<file path="config.mk">
export PLATFORM = ihp-sg13g2
export DESIGN_NAME = alu_mul_seq
export DESIGN_NICKNAME = d
export VERILOG_FILES = /design/src/rtl/alu_mul_seq.sv
export SDC_FILE = /design/constraint.sdc
export NUM_CORES = 1
export LEC_CHECK = 0
export BUFFER_PORTS_ARGS = -buffer_cell sg13g2_buf_2
export CORE_MARGIN = 20
export CORE_UTILIZATION = 58
export DETAILED_ROUTE_END_ITERATION = 10
export GPL_TIMING_DRIVEN = 1
export PLACE_DENSITY_LB_ADDON = 0.08
export SLEW_MARGIN = 30
export SYNTH_ARGS = -nofsm -noshare
export SYNTH_HDL_FRONTEND = slang
export SYNTH_SLANG_ARGS = --single-unit
export TNS_END_PERCENT = 5
</file>
<file path="constraint.sdc">
create_clock -name clk -period 1.89 [get_ports clk]
set_clock_uncertainty 0.15 [all_clocks]
set_input_delay 0.189 -clock clk [delete_from_list [all_inputs] [get_ports clk]]
set_output_delay 0.189 -clock clk [all_outputs]
set_load 0.05 [all_outputs]
</file>
<file path="src/rtl/alu_mul_seq.sv">
// Sequential shift-and-add multiplier that borrows a shared external ALU for
// every add and shift; one ALU operation per cycle, three cycles per iteration.
module alu_mul_seq #(
  parameter int         WIDTH  = 16,
  parameter logic [1:0] OP_ADD = 2'd0,
  parameter logic [1:0] OP_SHL = 2'd1,
  parameter logic [1:0] OP_SHR = 2'd2
) (
  input  logic             clk,
  input  logic             rst_n,
  input  logic             start,
  input  logic [WIDTH-1:0] a,
  input  logic [WIDTH-1:0] b,
  output logic             busy,
  output logic             done,
  output logic [WIDTH-1:0] product,
  output logic [1:0]       alu_fs,
  output logic [WIDTH-1:0] alu_a,
  output logic [WIDTH-1:0] alu_b,
  input  logic [WIDTH-1:0] alu_c
);

  localparam int CNT_W = $clog2(WIDTH) + 1;

  typedef enum logic [2:0] {
    IDLE,
    ADD,
    SHL,
    SHR,
    DONE
  } state_t;

  state_t             state;
  state_t             state_nxt;
  logic [WIDTH-1:0]   acc;
  logic [WIDTH-1:0]   mcand;
  logic [WIDTH-1:0]   mplier;
  logic [CNT_W-1:0]   cnt;
  logic               last_iter;

  // Stop once the shifted multiplier runs out of set bits, or after WIDTH passes.
  assign last_iter = (alu_c == '0) || (cnt == CNT_W'(WIDTH - 1));

  always_comb begin
    state_nxt = state;
    alu_fs    = OP_ADD;
    alu_a     = '0;
    alu_b     = '0;
    busy      = 1'b0;
    done      = 1'b0;
    case (state)
      IDLE: begin
        if (start) state_nxt = ADD;
      end
      ADD: begin
        busy      = 1'b1;
        alu_a     = acc;
        alu_b     = mcand;
        state_nxt = SHL;
      end
      SHL: begin
        busy      = 1'b1;
        alu_fs    = OP_SHL;
        alu_a     = mcand;
        state_nxt = SHR;
      end
      SHR: begin
        busy      = 1'b1;
        alu_fs    = OP_SHR;
        alu_a     = mplier;
        state_nxt = last_iter ? DONE : ADD;
      end
      DONE: begin
        done      = 1'b1;
        state_nxt = start ? ADD : IDLE;
      end
      default: state_nxt = IDLE;
    endcase
  end

  always_ff @(posedge clk or negedge rst_n) begin
    if (!rst_n) begin
      state   <= IDLE;
      acc     <= '0;
      mcand   <= '0;
      mplier  <= '0;
      cnt     <= '0;
      product <= '0;
    end else begin
      state <= state_nxt;
      case (state)
        IDLE, DONE: begin
          if (start) begin
            mcand  <= a;
            mplier <= b;
            acc    <= '0;
            cnt    <= '0;
          end
        end
        ADD: begin
          if (mplier[0]) acc <= alu_c;
        end
        SHL: begin
          mcand <= alu_c;
        end
        SHR: begin
          mplier <= alu_c;
          cnt    <= cnt + CNT_W'(1);
          if (last_iter) product <= acc;
        end
        default: ;
      endcase
    end
  end

endmodule

</file>
==> Word level (Yosys, flattened, before mapping) <==
Index checks and enable logic that the tools add are counted.
{ "word_totals": {"output_inout_bits": 52, "regBits": 72, "input_bits": 51, "word_cells": 45} }
{ "op_classes": {"n_eq_ne": 8, "add_sub_neg": 1, "reduce_logical": 12, "n_mux": 18} }
{ "ops": {"columns": ["operator", "count"], "rows": [
  ["one-hot mux 16 bit (2 select lines)", 3],
  ["2-to-1 mux 16 bit", 5],
  ["one-hot mux 16 bit (3 select lines)", 1],
  ["logical NOT 16 bit", 1],
  ["one-hot mux 3 bit (5 select lines)", 1],
  ["one-hot mux 5 bit (2 select lines)", 1],
  ["equality test 3 x 2 -> 1 bit, second input constant", 2],
  ["2-to-1 mux 3 bit", 2],
  ["inequality test 2 bit, second input constant", 3],
  ["AND reduction 2 bit", 3],
  ["nonzero test 2 bit", 3],
  ["adder 5 x 1 -> 5 bit, second input constant", 1],
  ["equality test 5 x 4 -> 1 bit, second input constant", 1],
  ["2-to-1 mux 5 bit", 1],
  ["one-hot mux 2 bit (2 select lines)", 1],
  ["equality test 3 x 1 -> 1 bit, second input constant", 1],
  ["equality test 3 bit, second input constant", 1],
  ["logical NOT 3 bit", 1],
  ["2-to-1 mux 1 bit", 3],
  ["AND reduction 3 bit", 1],
  ["OR reduction 3 bit", 1],
  ["OR reduction 2 bit", 1],
  ["logical OR 1 bit", 1]
]} }

==> Logic depth before layout (Yosys ltp) <==
Gate-level depths: netlist of run 1.
{ "logic_depth": {"word_depth": 4, "depth_mapped": 7, "ltp_nobuf": 4} }

==> Worst setup path after synthesis of run 1 <==
No wires, ideal clock.
{ "synth_timing": {"path_kind": "register to output", "start": "register state[0]", "end": "output port alu_a[10]", "n_path_buf": 2, "stages_incl_launch_ff": 6, "t_required_ps": 1551, "setup_slack_ps": 387, "arrival_time_ps": 1164, "path_cell_list": "dfrbpq_1 -> buf_1 -> buf_1 -> mux2_1 -> a22oi_1 -> nor2_1"} }
{ "synth_via": {"elab_chain_cells": 2, "word_cells_on_any_way": 4, "cone_classes": "eq/ne: 3; mux: 1"} }
{ "synth_lines": {"columns": ["item", "line", "source"], "rows": [
  ["start, declared", "33", "state_t state;"],
  ["start signal, assigned", "90", "state <= state_nxt;"],
  ["equality test 3 x 2 -> 1 bit / equality test 3 x 1 -> 1 bit (equally long branches)", "51", "case (state)"],
  ["one-hot mux 16 bit (3 select lines) (*)", "51", null],
  ["end, declared", "18", "output logic [WIDTH-1:0] alu_a,"]
]} }
Mark *: on every way between the ends. The rest lies on a longest branch, timed or not.

==> Worst setup path in the final report of run 1 <==
{ "layout_timing": {"start": "register state[0]", "end": "output port alu_b[7]"} }
{ "layout_via": {"elab_chain_cells": 2} }
{ "layout_lines": {"columns": ["item", "line", "source"], "rows": [
  ["equality test 3 x 1 -> 1 bit", "51", null],
  ["2-to-1 mux 16 bit", "51", null],
  ["end, declared", "19", "output logic [WIDTH-1:0] alu_b,"]
]} }
Every way passes these cells.

==> reports/metrics.cfg, run 1 <==
[clocking]
clk_pin_slew_ns = 0.03
clock_latency_ns = 0.34
clock_sinks = 72
ctsRootBufferMaster = buf_4
clk_path_buf_depth = 2
cts_tree = done
htreeDepth = 4
cts_buffers = 17

[critical_path]
cp-endpoint = alu_b[7]
r2r_cells = 4
crit_start = state[0]$_DFFE_PN0P_
r2r_setup_slack_ns = 0.13
cp-end-kind = output port
critPathLaunchType = register
r2r-start = state[1]$_DFFE_PN0P_
worstPathMaxFanout = 8
path_class = register to output port
required_ns = 1.55
critical_path_arrival_ns = 1.46
reg2reg_to = mcand[2]$_DFFE_PN0P_

[timing]
drv_fanout = 1
maxSlewHeadroom = 0.844
drv_slew = 0
fin_setup_tns_ns = 0
worstMarginPinSlew_ns = 0.390
fin_crit_ns = 1.80
grt_setup_unrepaired = yes
finalCritPeriodShare = 0.952
hold_violations = 0
setup_viol = 0
max_freq_ghz = 0.556
holdWs_ns = 0.0246

[yosys]
synth_cell_types = 25
synth_cells = 309
synth_ff_type = dfrbpq_1
ys_warn_count = 1
syn-cell-area_mm2 = 0.00676
synth_nets = 360
syn_avg_cell_area_um2 = 21.9
ys_seq_area_frac = 0.522
yosys_register_bits = 72

[route]
avgRoutedWirePerCell_um = 31.1
postRouteAntennaNets = 0
first_pass_iters = 4
first_iter_violations = 151
drc_errors = 0
drt_wl_total_um = 15800
viasPerCell = 6.02
routed-via-count = 3065

[min_path]
min_from = b[3]
hp-class = input port to register

[status]
violations = max-fanout violations
status = complete, but fails checks

[grt]
antenna_found_initial = 0
grt-ovfl-total = 0
grt_max_degree = 17
grt_pass1_wl_um = 23100
grt.total_usage = 0.0982
grt_pass1_vias = 3136

[placed_design]
gp_congestion = 0.548
dp_hpwl_um = 11700
portBuffers = 102

[floorplan]
start_util = 0.616
dieArea_mm2 = 0.0219
coreArea_mm2 = 0.0110
io-pin-count = 103
rows = 27
die_w_um = 148
tap_cells = 0
die_h_um = 148

[power]
p_per_area_mw_per_mm2 = 811
cellLeakagePower_nw = 206
power_mw = 7.36
ir_drop_v = 0.00886

[layout]
fill_cells = 377
syn2layout_area_growth_pct = 34.4
mostFrequentLayoutCells = 112 x mux2_1, 111 x buf_2, 72 x dfrbpq_1, 48 x dlygate4sd3_1, 34 x buf_1
num_antenna_cells = 0
nets = 554
drive_gt1_frac = 0.265
final_common_cell = mux2_1

[run]
maxCapViolCount = 0

-- worst max-delay path: stages (launching register included) --
cell      delay (ns)
dfrbpq_1        0.26
nor2b_2         0.15
nor2b_2         0.17
buf_2           0.14
buf_2           0.14
and2_1          0.12
buf_2           0.15
-- cell usage after synthesis, types with 2 or more instances --
cell | instances | area (µm²)
dfrbpq_1 | 72 | 3530
a22oi_1 | 18 | 195
buf_1 | 11 | 79.8
nor2b_1 | 2 | 18.1
buf_2 | 4 | 36.3
nor2_1 | 21 | 152
mux2_1 | 112 | 2030
o21ai_1 | 3 | 27.2
and2_1 | 33 | 299
nand3b_1 | 2 | 25.4
nor4_1 | 4 | 43.5
nor2b_2 | 2 | 25.4
a21oi_1 | 3 | 27.2
nand3_1 | 3 | 27.2
a21o_1 | 3 | 38.1
nand2_1 | 2 | 14.5
buf_4 | 5 | 72.6
nand4_1 | 2 | 21.8
-- registers in the layout, indices dropped and copies added (netlist names) --
| signal | cells |
|---|---|
| product | 16 |
| state | 3 |
| acc | 16 |
| cnt | 5 |
| mcand | 16 |
| mplier | 16 |
-- metrics by stage --
step	util	setup slack, ns	cells	area, µm²
final	0.828	0.0898	509	9080
after CTS	0.817	0.0127	502	8970
after detailed placement	0.713	0.293	434	7830
after global routing	0.828	0.000798	509	9080
after global placement	0.713	0.289	434	7830
after floorplan	-	0.387	309	6760
-- routing by layer --
metal / GRT usage / routed length, µm / part of all wire / vias to the layer above
Metal4: 0.00107 / 413 / 0.026 / 0
Metal5: 0 / 0 / 0 / -
Metal2: 0.255 / 8640 / 0.55 / 1422
Metal3: 0.150 / 6770 / 0.43 / 79
Metal1: - / - / - / 1564
-- worst min path at each step --
stage               cells past startpoint                     to  slack (ns)
global route                            3  mplier[3]$_DFFE_PN0P_        0.01
detailed placement                      2     cnt[3]$_DFFE_PN0P_        0.15
finish                                  3  mplier[3]$_DFFE_PN0P_        0.02
CTS                                     3  mplier[7]$_DFFE_PN0P_       0.001
floorplan                               2     cnt[3]$_DFFE_PN0P_        0.13
global placement                        2     cnt[3]$_DFFE_PN0P_        0.14
-- report_power, final --
| group | internal [mW] | switching (mW) | total (mW) |
|---|---|---|---|
| sequential | 2.80 | 0.269 | 3.07 |
| clock | 0.650 | 0.411 | 1.06 |
| combinational | 1.51 | 1.72 | 3.23 |
| total | 4.96 | 2.40 | 7.36 |
-- cells by family after synthesis --
group / share of synthesized area
and+or+nand+nor: 0.0956
muxes: 0.301
buffers and inverters: 0.0322
AOI/OAI and AO/OA: 0.0448
DFF: 0.522
xor gates and xnor gates: 0.00430
-- timing repair --
| action | CTS | global route |
|---|---|---|
| hold buffers | 43 | 5 |
| resized for setup | 2 | 6 |
| endpoints found under the hold margin | 48 | 5 |
| setup endpoints to repair | 13 | 20 |
| setup buffers | 0 | 2 |
-- cell type report --
| class | count | area [µm²] | share of cell area |
|---|---|---|---|
| flip-flops and latches | 72 | 3530 | 0.388 |
| multi-input cells | 215 | 3010 | 0.332 |
| repair buffers | 196 | 2100 | 0.231 |
| clock buffers | 17 | 392 | 0.0432 |
| clock inverters | 8 | 43.5 | 0.00480 |
| inverters | 1 | 5.44 | 0.000599 |
Power figures use the tool's default switching activity.
==> inputs of run 2 (changes only) <==
- ABC_AREA: not set -> 1
- GPL_TIMING_DRIVEN: 1 -> 0
==> run 2 against run 1 <==
The run still ends with max-fanout violations unresolved. Cell area grew 4.2%. Sequential share of layout area shrank 1.5 points. Non-clock buffer count grew 27. Register-to-register slack is essentially flat. Core utilization grew 3.8 points. Sequential power shrank 3%. Clock-buffer cell count is the same. Total power grew 2.0%. Maximum frequency shrank 0.60%. Synthesized cell count grew 49%. Critical path depth grew 3. Critical endpoint is now alu_a[2]. Highest routed layer is now Metal5.
==> reports/metrics.cfg, run 2 <==
[status]
status = complete, but fails checks  ; unchanged
violations = max-fanout violations  ; unchanged

[yosys]
synth_common_cells = 103 x nand2_1, 72 x dfrbpq_1, 61 x inv_1, 51 x nand3_1, 44 x nor2_1  ; was 112 x mux2_1, 72 x dfrbpq_1, 33 x and2_1, 21 x nor2_1, 18 x a22oi_1
synth_ff_type = dfrbpq_1  ; unchanged
syn-cell-area_mm2 = 0.00670  ; was 0.00676 mm²
syn_avg_cell_area_um2 = 14.5  ; was 21.9 µm²
yosys_register_bits = 72  ; unchanged
synth_top_cell_area_share = 0.526  ; was 0.522
synth_cells = 461  ; was 309
synthTopCellsByArea = dfrbpq_1 53%, nand2_1 11%, nand3_1 6.9%  ; was dfrbpq_1 52%, mux2_1 30%, and2_1 4.4%
synth_nets = 512  ; was 360
ys_warn_count = 1  ; unchanged
synth_cell_types = 22  ; was 25
synth.largest_area_cell = dfrbpq_1  ; unchanged
ys_seq_area_frac = 0.526  ; was 0.522
synth.most_common_cell = nand2_1  ; was mux2_1

[floorplan]
io-pin-count = 103  ; unchanged
rows = 27  ; unchanged
die_h_um = 147  ; was 148 µm
coreArea_mm2 = 0.0109  ; was 0.0110 mm²
start_util = 0.613  ; was 0.616
die_w_um = 147  ; was 148 µm
tap_cells = 0  ; unchanged
dieArea_mm2 = 0.0218  ; was 0.0219 mm²

[min_path]
whs_path_depth = 2  ; was 3
min_from = product[3]$_DFFE_PN0P_  ; was b[3]
min_to = product[3]$_DFFE_PN0P_  ; was mplier[3]$_DFFE_PN0P_
hp-class = register to register  ; was input port to register

[timing]
max_freq_ghz = 0.552  ; was 0.556 GHz
fin_crit_ns = 1.81  ; was 1.80 ns
hold_violations = 0  ; unchanged
setup_viol = 0  ; unchanged
fin_setup_tns_ns = 0  ; unchanged
grt_setup_unrepaired = yes  ; unchanged
drv_slew = 0  ; unchanged
worstMarginPinSlew_ns = 0.270  ; was 0.390 ns
finalCritPeriodShare = 0.958  ; was 0.952
maxSlewHeadroom = 0.893  ; was 0.844
drv_fanout = 1  ; unchanged

[layout]
mostFrequentLayoutCells = 103 x nand2_1, 98 x buf_2, 70 x dfrbpq_1, 68 x inv_1  ; was 112 x mux2_1, 111 x buf_2, 72 x dfrbpq_1, 48 x dlygate4sd3_1, 34 x buf_1
syn2layout_area_growth_pct = 41.2  ; was 34.4%
final_common_cell = nand2_1  ; was mux2_1
stdcell_area_mm2 = 0.00946  ; was 0.00908 mm²
num_antenna_cells = 0  ; unchanged
layout.cells.non_filler = 682  ; was 509
drive_gt1_frac = 0.239  ; was 0.265
nets = 727  ; was 554

[critical_path]
worstPathMaxFanout = 8  ; unchanged
r2r_cells = 10  ; was 4
required_ns = 1.55  ; about the same
r2r-start = state[2]$_DFFE_PN0P_  ; was state[1]$_DFFE_PN0P_
crit_slowest_cell = dfrbpq_1  ; unchanged
r2r_setup_slack_ns = 0.14  ; was 0.13 ns
reg2reg_to = mplier[8]$_DFFE_PN0P_  ; was mcand[2]$_DFFE_PN0P_
critPathLaunchType = register  ; unchanged
worstPathCellList = inv_1 > nand2_2 > nor2_2 > buf_8 > buf_1 > buf_2 > nand2_1 > nand3_1 > buf_4  ; was nor2b_2 > nor2b_2 > buf_2 > buf_2 > and2_1 > buf_2
max_stage_delay_ns = 0.20  ; was 0.26 ns
critical_path_arrival_ns = 1.47  ; was 1.46 ns
cp-end-kind = output port  ; unchanged
path_class = register to output port  ; unchanged

[route]
avgRoutedWirePerCell_um = 30.1  ; was 31.1 µm
first_iter_violations = 425  ; was 151
drt_wl_total_um = 20600  ; was 15800 µm
first_pass_iters = 5  ; was 4
postRouteAntennaNets = 0  ; unchanged
routed-via-count = 4344  ; was 3065
drc_errors = 0  ; unchanged
viasPerCell = 6.37  ; was 6.02

[placed_design]
portBuffers = 102  ; unchanged
gp_congestion = 0.551  ; was 0.548
placed_area_mm2 = 0.00792  ; was 0.00783 mm²
dp_cells = 604  ; was 434
dp_hpwl_um = 14200  ; was 11700 µm

[clocking]
htreeDepth = 4  ; unchanged
clk_path_buf_depth = 2  ; unchanged
clock_latency_ns = 0.34  ; about the same
cts_buffers = 17  ; unchanged
clk_pin_slew_ns = 0.03  ; about the same
ctsRootBufferMaster = buf_4  ; unchanged
clock_sinks = 72  ; unchanged
cts_tree = done  ; unchanged

[grt]
grt.total_usage = 0.124  ; was 0.0982
grt_pass1_wl_um = 29300  ; was 23100 µm
grt-ovfl-total = 0  ; unchanged
grt_max_degree = 17  ; unchanged
grt_pass1_vias = 4086  ; was 3136
antenna_found_initial = 0  ; unchanged

[power]
power_mw = 7.51  ; was 7.36 mW
p_per_area_mw_per_mm2 = 794  ; was 811 mW/mm²
cellLeakagePower_nw = 181  ; was 206 nW
ir_drop_v = 0.0106  ; was 0.00886 V

[run]
maxCapViolCount = 0  ; unchanged

## run 2: through the flow
step | util | hold slack [ns] | worst slack [ns]
after floorplan | - | 0.115 | 0.472
after global placement | 0.698 | 0.125 | 0.324
after detailed placement | 0.725 | 0.130 | 0.138
after CTS | 0.848 | 0.141 | -0.0105
after global routing | 0.866 | 0.155 | -0.0286
final | 0.866 | 0.136 | 0.0790
## run 2: critical path, delay by kind of cell, from the launching register on
family	cells	cell delay, ns
buffers and inverters	5	0.57
AND/OR/NAND/NOR	4	0.37
flip-flops	1	0.20
## run 2: cell type report
| type | count | area [µm²] |
|---|---|---|
| plain buffers | 27 | 258 |
| clock buffers | 17 | 392 |
| clock inverters | 8 | 43.5 |
| fillers | 369 | 1460 |
| inverters | 63 | 352 |
| multi-input cells | 299 | 2580 |
| flip-flops and latches | 72 | 3530 |
| repair buffers | 196 | 2300 |
## run 2: worst max-delay path by stage
stage,from,to,cells past startpoint
floorplan,state[1]$_DFFE_PN0P_,alu_a[12],6
global placement,state[0]$_DFFE_PN0P_,alu_a[9],7
detailed placement,state[0]$_DFFE_PN0P_,alu_a[9],9
CTS,state[0]$_DFFE_PN0P_,alu_a[0],9
global route,state[2]$_DFFE_PN0P_,alu_a[2],9
finish,state[2]$_DFFE_PN0P_,alu_a[2],9
## run 2: report_power, final
group	internal [mW]	switching (mW)
Sequential	2.76	0.217
Combinational	1.21	2.26
Clock	0.651	0.420
## run 2: layer usage
layer / vias to the layer above / wire length, µm / track usage
Metal1: 2010 / - / -
Metal2: 2017 / 9780 / 0.325
Metal3: 298 / 8500 / 0.182
Metal4: 19 / 2130 / 0.00703
Metal5: - / 129 / 0
## run 2: repair_timing
item | in CTS | in global routing
gates resized for setup | 19 | 39
setup buffers | 1 | 1
hold endpoints to repair | 49 | 0
hold buffers | 51 | 0
setup endpoints to repair | 23 | 24
pin swaps | 1 | 2
gates cloned | 0 | 0
## run 2: cell families (layout without fill, tap and decap cells)
kind of cell / after synthesis / after routing / share of synthesized area
AND/OR/NAND/NOR: 237 / 237 / 0.285
buffers and inverters: 90 / 311 / 0.0891
flip-flops: 72 / 72 / 0.526
AO/OA/AOI/OAI: 62 / 62 / 0.0993
==> inputs of run 3 (changes only) <==
- CORE_UTILIZATION: 58 -> 45
==> run 3 against run 2 <==
The run still ends with max-fanout violations unresolved. Worst hold slack worse by 0.052 ns. Combinational power about the same. Register-to-register slack got worse by 0.03 ns. Core utilization fell by 20 points. Cell count rose by 0.44%. Global-route usage shrank 2.2 points. Wire length is 5.6% lower. Highest routed layer unchanged. Critical endpoint unchanged. Total power shrank 0.60%. First-iteration DRC count decreased by 36%.
==> reports/metrics.cfg, run 3 (same netlist as run 2, synthesis figures left out) <==
[status]
status = complete, but fails checks  ; unchanged
violations = max-fanout violations  ; unchanged

[timing]
setup_viol = 0  ; unchanged
hold_violations = 0  ; unchanged
drv_fanout = 1  ; unchanged
holdWs_ns = 0.0836  ; was 0.136 ns
grt_setup_unrepaired = yes  ; unchanged
worstMarginPinSlew_ns = 0.247  ; was 0.270 ns
maxSlewHeadroom = 0.902  ; was 0.893
max_freq_ghz = 0.547  ; was 0.552 GHz
drv_slew = 0  ; unchanged
finalCritPeriodShare = 0.967  ; was 0.958
setup_ws_ns = 0.0625  ; was 0.0790 ns
fin_crit_ns = 1.83  ; was 1.81 ns

[critical_path]
reg2reg_to = mplier[3]$_DFFE_PN0P_  ; was mplier[8]$_DFFE_PN0P_
r2r_cells = 10  ; unchanged
r2r_setup_slack_ns = 0.11  ; was 0.14 ns
worstPathMaxFanout = 8  ; unchanged
cp-end-kind = output port  ; unchanged
path_class = register to output port  ; unchanged
critPathLaunchType = register  ; unchanged
r2r-start = state[2]$_DFFE_PN0P_  ; unchanged
required_ns = 1.55  ; about the same
critical_path_arrival_ns = 1.49  ; was 1.47 ns

[clocking]
clk_path_buf_depth = 2  ; unchanged
ctsRootBufferMaster = buf_4  ; unchanged
clk_pin_slew_ns = 0.04  ; was 0.03 ns
cts_buffers = 17  ; unchanged
cts_tree = done  ; unchanged
clock_sinks = 72  ; unchanged
clock_latency_ns = 0.34  ; about the same
htreeDepth = 4  ; unchanged

[floorplan]
tap_cells = 0  ; unchanged
die_h_um = 162  ; was 147 µm
rows = 31  ; was 27
dieArea_mm2 = 0.0263  ; was 0.0218 mm²
die_w_um = 162  ; was 147 µm
coreArea_mm2 = 0.0142  ; was 0.0109 mm²
start_util = 0.471  ; was 0.613
io-pin-count = 103  ; unchanged

[route]
routed-wl-metal3_um = 8590  ; was 8500 µm
first_pass_iters = 4  ; was 5
postRouteAntennaNets = 0  ; unchanged
wl_metal2_um = 9840  ; was 9780 µm
first_iter_violations = 271  ; was 425
dr_wl_metal4_um = 970  ; was 2130 µm
routed-via-count = 3946  ; was 4344
drt_wl_total_um = 19400  ; was 20600 µm
drc_errors = 0  ; unchanged
avgRoutedWirePerCell_um = 28.3  ; was 30.1 µm
viasPerCell = 5.76  ; was 6.37

[grt]
grt.total_usage = 0.101  ; was 0.124
grt_max_degree = 17  ; unchanged
grt-ovfl-total = 0  ; unchanged
grt_pass1_wl_um = 29100  ; was 29300 µm
grt_pass1_vias = 4088  ; was 4086
antenna_found_initial = 0  ; unchanged

[layout]
stdcell_area_mm2 = 0.00947  ; was 0.00946 mm²
utilization = 0.665  ; was 0.866
num_antenna_cells = 0  ; unchanged
nets = 730  ; was 727
drive_gt1_frac = 0.241  ; was 0.239
final_common_cell = buf_2  ; was nand2_1
syn2layout_area_growth_pct = 41.3  ; was 41.2%
fill_cells = 749  ; was 369
mostFrequentLayoutCells = 109 x buf_2, 103 x nand2_1, 70 x dfrbpq_1, 68 x inv_1, 54 x dlygate4sd3_1  ; was 103 x nand2_1, 98 x buf_2, 70 x dfrbpq_1, 68 x inv_1

[power]
cellLeakagePower_nw = 361  ; was 181 nW
ir_drop_v = 0.0148  ; was 0.0106 V
p_per_area_mw_per_mm2 = 789  ; was 794 mW/mm²
power_mw = 7.47  ; was 7.51 mW

[run]
maxCapViolCount = 0  ; unchanged

[placed_design]
post-place-ws_ns = 0.133  ; was 0.138 ns
portBuffers = 102  ; unchanged
dp_hpwl_um = 14900  ; was 14200 µm
gp_congestion = 0.532  ; was 0.551
placed_area_mm2 = 0.00792  ; about the same

[min_path]
hp-class = input port to async pin  ; was register to register

## run 3: what timing repair did
action,4_1_cts,5_1_grt
resized for setup,19,33
pin swaps,1,0
gates cloned,0,0
setup endpoints to repair,24,31
setup buffers,3,0
hold buffers,54,0
hold endpoints to repair,49,0
## run 3: worst max-delay path, stage by stage (launching register included)
cell and delay, ns:
dfrbpq_2 0.22, nor2_1 0.12, nand2_2 0.09, buf_4 0.13, inv_2 0.07, buf_2 0.12
buf_4 0.13, nand2_1 0.06, nand3_1 0.07, buf_4 0.15
## run 3: stage by stage
stage | setup TNS [ns] | instances
global placement | 0 | 563
detailed placement | 0 | 603
floorplan | 0 | 461
finish | 0 | 685
global route | -0.0498 | 685
CTS | 0 | 685
## run 3: worst max-delay path by stage
stage	from	to	slack (ns)	cells after the start
finish	state[0]$_DFFE_PN0P_	alu_a[2]	0.06	9
global route	state[0]$_DFFE_PN0P_	alu_a[2]	-0.02	9
CTS	state[0]$_DFFE_PN0P_	alu_a[9]	0.004	9
detailed placement	state[0]$_DFFE_PN0P_	alu_a[2]	0.13	9
global placement	state[0]$_DFFE_PN0P_	alu_a[0]	0.33	7
floorplan	state[1]$_DFFE_PN0P_	alu_a[12]	0.47	6
## run 3: power by group
| part | switching [mW] | total [mW] | internal (mW) |
|---|---|---|---|
| Combinational | 2.14 | 3.44 | 1.29 |
| Clock | 0.435 | 1.09 | 0.650 |
| Sequential | 0.187 | 2.95 | 2.76 |
| Total | 2.77 | 7.47 | 4.70 |
## run 3: layout make-up
cell class	count	area (µm²)	share of cell area
clock buffers	17	392	0.0414
plain buffers	27	258	0.0272
multi-input cells	299	2580	0.272
flip-flops and latches	72	3530	0.373
inverters	63	352	0.0372
repair buffers	199	2320	0.245
clock inverters	8	43.5	0.00460
## run 3: routing by layer
metal	up-vias	track usage	share of wire
Metal1	2004	-	-
Metal2	1818	0.259	0.51
Metal3	122	0.157	0.44
Metal4	2	0.00209	0.050
Metal5	-	0	0.00036
